File: src/rtl/servo_ramp_scheduler.sv
// ============================================================================
// Module   : servo_ramp_scheduler
// Brief    : Holds per-channel servo on-time setpoints. Accepts clamped target
//            commands and, once per PWM frame, walks every channel one bounded
//            step toward its target (round-robin, one channel per cycle).
// Revision : 1.0 - initial release
// ============================================================================
`default_nettype none

module servo_ramp_scheduler #(
    parameter int NUM_CH       = 4,
    parameter int CH_W         = 2,
    parameter int ON_W         = 28,
    parameter int FRAME_CYCLES = 2000000,
    parameter int STEP         = 1000,
    parameter int MIN_ON       = 100000,
    parameter int MAX_ON       = 200000,
    parameter int INIT_ON      = 150000
) (
    input  logic                   clk,
    input  logic                   reset,
    input  logic                   cmd_valid,
    output logic                   cmd_ready,
    input  logic [CH_W-1:0]        cmd_ch,
    input  logic [ON_W-1:0]        cmd_target,
    input  logic                   freeze,
    output logic [NUM_CH*ON_W-1:0] ontime_out,
    output logic [NUM_CH-1:0]      load_strobe,
    output logic [NUM_CH-1:0]      busy,
    output logic                   frame_tick,
    output logic                   all_settled
);

    localparam int              CNT_W      = (FRAME_CYCLES > 1) ? $clog2(FRAME_CYCLES) : 1;
    localparam logic [CNT_W-1:0] C_LAST_CNT = CNT_W'(FRAME_CYCLES - 1);
    localparam logic [CH_W-1:0]  C_LAST_CH  = CH_W'(NUM_CH - 1);
    localparam logic [CH_W:0]    C_NUM_CH   = (CH_W+1)'(NUM_CH);
    localparam logic [ON_W:0]    C_STEP     = (ON_W+1)'(STEP);
    localparam logic [ON_W-1:0]  C_MIN_ON   = ON_W'(MIN_ON);
    localparam logic [ON_W-1:0]  C_MAX_ON   = ON_W'(MAX_ON);
    localparam logic [ON_W-1:0]  C_INIT_ON  = ON_W'(INIT_ON);

    typedef enum logic [0:0] {
        S_IDLE   = 1'b0,
        S_UPDATE = 1'b1
    } state_t;

    state_t           r_state;
    logic [CNT_W-1:0] r_cnt;
    logic [CH_W-1:0]  r_idx;
    logic [NUM_CH-1:0] r_strobe;
    logic [ON_W-1:0]  r_cur [NUM_CH];
    logic [ON_W-1:0]  r_tgt [NUM_CH];

    logic             w_frame_tick;
    logic             w_cmd_ch_ok;
    logic [ON_W-1:0]  w_clamped;
    logic [ON_W:0]    w_sel_cur;
    logic [ON_W:0]    w_sel_tgt;
    logic [ON_W:0]    w_up;
    logic [ON_W:0]    w_dn_lim;
    logic [ON_W-1:0]  w_next;

    assign w_frame_tick = (r_cnt == C_LAST_CNT);
    assign w_cmd_ch_ok  = ({1'b0, cmd_ch} < C_NUM_CH);

    // Widen by one bit so cur+STEP and tgt+STEP can never wrap
    assign w_sel_cur = {1'b0, r_cur[r_idx]};
    assign w_sel_tgt = {1'b0, r_tgt[r_idx]};
    assign w_up      = w_sel_cur + C_STEP;
    assign w_dn_lim  = w_sel_tgt + C_STEP;

    // Clamp incoming command into the legal servo window
    always_comb begin
        w_clamped = cmd_target;
        if (cmd_target < C_MIN_ON) begin
            w_clamped = C_MIN_ON;
        end else if (cmd_target > C_MAX_ON) begin
            w_clamped = C_MAX_ON;
        end
    end

    // Bounded step of the selected channel toward its target
    always_comb begin
        w_next = r_cur[r_idx];
        if (w_sel_cur < w_sel_tgt) begin
            w_next = (w_up < w_sel_tgt) ? w_up[ON_W-1:0] : r_tgt[r_idx];
        end else if (w_sel_cur > w_sel_tgt) begin
            // cur >= tgt+STEP guarantees cur-STEP does not underflow
            w_next = (w_sel_cur >= w_dn_lim) ? (r_cur[r_idx] - C_STEP[ON_W-1:0])
                                             : r_tgt[r_idx];
        end
    end

    // Frame counter, command capture and round-robin update sequencer
    always_ff @(posedge clk) begin
        if (reset) begin
            r_state  <= S_IDLE;
            r_cnt    <= '0;
            r_idx    <= '0;
            r_strobe <= '0;
            for (int k = 0; k < NUM_CH; k++) begin
                r_cur[k] <= C_INIT_ON;
                r_tgt[k] <= C_INIT_ON;
            end
        end else begin
            r_cnt    <= w_frame_tick ? '0 : r_cnt + CNT_W'(1);
            r_strobe <= '0;
            case (r_state)
                S_IDLE: begin
                    if (w_frame_tick && !freeze) begin
                        r_state <= S_UPDATE;
                        r_idx   <= '0;
                    end else if (cmd_valid && !w_frame_tick && w_cmd_ch_ok) begin
                        // Out-of-range channels are accepted but dropped
                        r_tgt[cmd_ch] <= w_clamped;
                    end
                end
                S_UPDATE: begin
                    r_cur[r_idx] <= w_next;
                    if (w_next != r_cur[r_idx]) begin
                        r_strobe[r_idx] <= 1'b1;
                    end
                    r_idx <= r_idx + CH_W'(1);
                    if (r_idx == C_LAST_CH) begin
                        r_state <= S_IDLE;
                    end
                end
                default: r_state <= S_IDLE;
            endcase
        end
    end

    generate
        for (genvar k = 0; k < NUM_CH; k++) begin : g_ch
            assign ontime_out[k*ON_W +: ON_W] = r_cur[k];
            assign busy[k]                    = (r_cur[k] != r_tgt[k]);
        end
    endgenerate

    assign load_strobe = r_strobe;
    assign frame_tick  = w_frame_tick;
    assign cmd_ready   = (r_state == S_IDLE) && !w_frame_tick;
    assign all_settled = (busy == '0) && (r_state == S_IDLE);

endmodule

`default_nettype wire
File: config.mk
export PLATFORM = ihp-sg13g2
export DESIGN_NAME = servo_ramp_scheduler
export DESIGN_NICKNAME = d
export VERILOG_FILES = /design/src/rtl/servo_ramp_scheduler.sv
export SDC_FILE = /design/constraint.sdc
export NUM_CORES = 1
export LEC_CHECK = 0
export ABC_AREA = 1
export BUFFER_PORTS_ARGS = -buffer_cell sg13g2_buf_4
export CAP_MARGIN = 20
export CORE_ASPECT_RATIO = 1.5
export CORE_MARGIN = 20
export CORE_UTILIZATION = 25
export CTS_CLUSTER_DIAMETER = 200
export DETAILED_ROUTE_END_ITERATION = 8
export SYNTH_ARGS = -nofsm -noshare
export SYNTH_HDL_FRONTEND = slang
export SYNTH_SLANG_ARGS = --single-unit
File: constraint.sdc
create_clock -name clk -period 6.5 [get_ports clk]
set_input_delay 1.95 -clock clk [delete_from_list [all_inputs] [get_ports clk]]
set_output_delay 1.95 -clock clk [all_outputs]
set_load 0.01 [all_outputs]
==> results.json <==
{
  "drt_iter0_markers": 1210,
  "yosysUniqueCellTypes": 39,
  "clk_path_buf_depth": 3,
  "place.gp.congestion": 0.566,
  "path_cells": "nor4_1, nand4_1, nor4_1, inv_1, nor4_1, buf_4",
  "num_antenna_cells": 0,
  "place_ws_ps": 2510,
  "drc": 0,
  "die-area_um2": 133000,
  "yosysSeqAreaShare": 0.401,
  "cts_sinks": 214,
  "outcome": "finished, final reports clean",
  "syn_inst": 1914,
  "cts_hold_buf": 0,
  "vias": 14400,
  "worst_ep_arrival_time_ps": 2220,
  "fin_crit_sh": 0.642,
  "path_max_fanout": 4,
  "drive_above_1_share": 0.168,
  "critical_path_class": "reg -> out",
  "synthToLayoutAreaGrowth_pct": 16.2,
  "fin_setup_tns_ps": 0,
  "clock_latency_ps": 260,
  "placed_cells": 2255,
  "slew_violations": 0,
  "core_area_um2": 104000,
  "io_pins": 157,
  "grt_pass1_vias": 13200,
  "finalHoldViolCount": 0,
  "portBuffers": 156,
  "drv_fanout": 0,
  "clockRootBuffer": "buf_16",
  "htreeDepth": 2,
  "wl_per_cell_um": 35.3,
  "path_common_cell": "nor4_1",
  "post-route-min-period_ps": 4170,
  "drv_cap": 0,
  "synth_area_per_cell_um2": 13.7,
  "start_util": 0.252,
  "top_usage_layer": "Metal2",
  "nNetsFinal": 2323,
  "critPathMaxStageDelay_ps": 540,
  "numCtsBuffers": 32,
  "fin_worst_skew_ps": 7.88,
  "yosys.area_share.simple": 0.301,
  "antenna_found_initial": 0,
  "setup_viol": 0,
  "overflow": 0,
  "fmax_mhz": 240,
  "cts_resized": 0,
  "vdd_drop_max_v": 0.00236,
  "grt_max_degree": 9,
  "path_delay_family": "simple AND/OR/NAND/NOR gates",
  "drtAntennaViolNets": 0,
  "worstSetupEndpointType": "output pin",
  "wl_um": 80800,
  "synth_compound_area_frac": 0.135,
  "fillCellCount": 7192,
  "setup_ws_ps": 2330,
  "utilization": 0.293,
  "rows": 104,
  "start_kind": "register",
  "dieWidth_um": 304,
  "use_metal2": 0.193,
  "routed_via_density": 6.27,
  "slew_headroom": 0.754,
  "grt_usage": 0.0780,
  "ys_warn_count": 1,
  "critPathRequiredTime_ps": 4550,
  "use_metal3": 0.115,
  "fin_cells": 2289,
  "synth_comb_area_leader": "simple AND/OR/NAND/NOR gates",
  "cts_setup_buffers": 0,
  "firstDrtPassIters": 5,
  "netlist_area_um2": 26100,
  "metal4_usage": 0.0141,
  "holdWs_ps": 269,
  "tap_cells": 0,
  "hold_class": "reg -> reg",
  "critPathSlowestCell": "nor4_1",
  "worst_slew_pin_slew_ps": 616,
  "powerDensity_nw_per_um2": 104,
  "cts_tree": "done",
  "yosys-mux-area-fraction": 0.00208,
  "clk_transition_reported_paths_ps": 30,
  "yosys.area_share.xor_xnor": 0.0461,
  "synth-seq-cells": 214,
  "critPathBufInv": 2,
  "dp_hpwl_um": 68700,
  "p_leak_nw": 4690,
  "die_h_um": 436,
  "rsz0062_at_grt": "false",
  "grt_pass1_wl_um": 113000
}
cells in the final DEF, fill, tap and decap left out, types with 10 or more instances in the layout:
cell type / Yosys / final
a21o_1: 13 / 13
a21oi_1: 112 / 112
a21oi_2: 11 / 11
a22oi_1: 50 / 50
buf_1: 50 / 97
buf_16: 10 / 33
buf_4: 13 / 156
dfrbpq_1: 214 / 214
inv_1: 159 / 159
inv_2: 24 / 25
inv_4: 10 / 10
nand2_1: 395 / 395
nand2_2: 109 / 109
nand2b_1: 22 / 22
nand3_1: 113 / 113
nand4_1: 21 / 21
nor2_1: 148 / 148
nor2_2: 23 / 23
nor2b_1: 12 / 12
nor3_1: 32 / 32
nor4_1: 21 / 21
o21ai_1: 177 / 177
tiehi: 1 / 214
xnor2_1: 57 / 57
xor2_1: 26 / 26
sequential cells by signal, indices dropped and copies added, names as in the netlist, named ones only:
| name | cells |
|---|---|
| load_strobe | 4 |
| r_cnt | 21 |
| r_cur | 112 |
| r_idx | 2 |
| r_state | 1 |
| r_tgt | 72 |
cells in the mapped netlist:
cell type	n	area share
buf_8	21	0.019
nor2b_1	12	0.0042
buf_4	13	0.0072
or4_1	1	0.00056
a21oi_2	11	0.0061
nor2_2	23	0.0096
tiehi	1	0.00028
a22oi_1	50	0.021
nand3b_1	4	0.0019
and2_1	6	0.0021
nand4_1	21	0.0087
nor2_1	148	0.041
inv_2	24	0.0067
nand2_2	109	0.045
nand2b_2	1	0.00056
buf_2	31	0.011
nand3_1	113	0.039
inv_1	159	0.033
xnor2_1	57	0.032
inv_8	3	0.0021
o21ai_1	177	0.061
nor3_2	9	0.0056
dfrbpq_1	214	0.40
inv_4	10	0.0042
xor2_1	26	0.014
buf_16	10	0.017
and3_1	2	0.00097
nor2b_2	2	0.00097
nor4_1	21	0.0087
or2_1	2	0.00069
a21oi_1	112	0.039
mux2_1	3	0.0021
nor4_2	3	0.0025
buf_1	50	0.014
a221oi_1	3	0.0017
nor3_1	32	0.011
nand2_1	395	0.11
a21o_1	13	0.0063
nand2b_1	22	0.0076
worst register-to-register path: stages, from the launching register on:
cell      delay [ps]
dfrbpq_1         350
inv_4             70
buf_1            160
buf_1            180
buf_1            140
buf_1            130
buf_1            140
o21ai_1           60
a21o_1           110
nand2_2          130
inv_2            110
nor2_2            80
nand2_2           80
nand4_1          270
nor3_2           160
nand3_1          220
xnor2_1          160
nand2b_1         120
nand2_2           50
nand2_2           40
nand2_2           70
nand2_2          140
buf_1            230
inv_4            120
nand2_2          110
o21ai_1          260
nand3_1          160
o21ai_1           70
metal layers:
| layer | wire [um] | up-vias |
|---|---|---|
| Metal1 | - | 6917 |
| Metal2 | 37600 | 6596 |
| Metal3 | 33800 | 833 |
| Metal4 | 9360 | 4 |
| Metal5 | 12 | - |
stage by stage:
stage / instance area [um^2] / total power, W
floorplan: 27700 / 0.00194
global placement: 28900 / 0.00203
detailed placement: 28900 / 0.00203
CTS: 30400 / 0.00316
global route: 30400 / 0.00323
finish: 30400 / 0.00317
power breakdown:
part | total, W | switching, W | internal, W
sequential | 0.00179 | 0.0000246 | 0.00177
clock | 0.00115 | 0.000409 | 0.000739
combinational | 0.000222 | 0.000148 | 0.0000740
total | 0.00317 | 0.000581 | 0.00258
worst paths after layout:
check                                  start     endpoint  slack (ps)  cells past startpoint
worst max-delay path            r_cur[1][21]  all_settled        2330                      6
worst min-delay path                r_cnt[0]     r_cnt[0]         270                      1
worst max register to register      register  r_cur[0][2]        2430                     27
worst min register to register      r_cnt[0]     r_cnt[0]         270                      1
cell type report:
type	count	area [um^2]	share of cell area
Multi-Input combinational cell	1378	12700	0.417
Tie cell	214	1550	0.0511
Timing Repair Buffer	253	2970	0.0977
Inverter	196	1200	0.0396
Sequential cell	214	10500	0.345
Clock inverter	1	7.26	0.000239
Clock buffer	33	1500	0.0493
logic make-up (layout without fill, tap and decap cells):
group	count (synthesis)	in the layout
flops	214	214
compound gates	366	366
xor+xnor	83	83
other cells	1	214
mux	3	3
simple gates	926	926
buf+inv	321	483
Power figures use the tool's default switching activity.
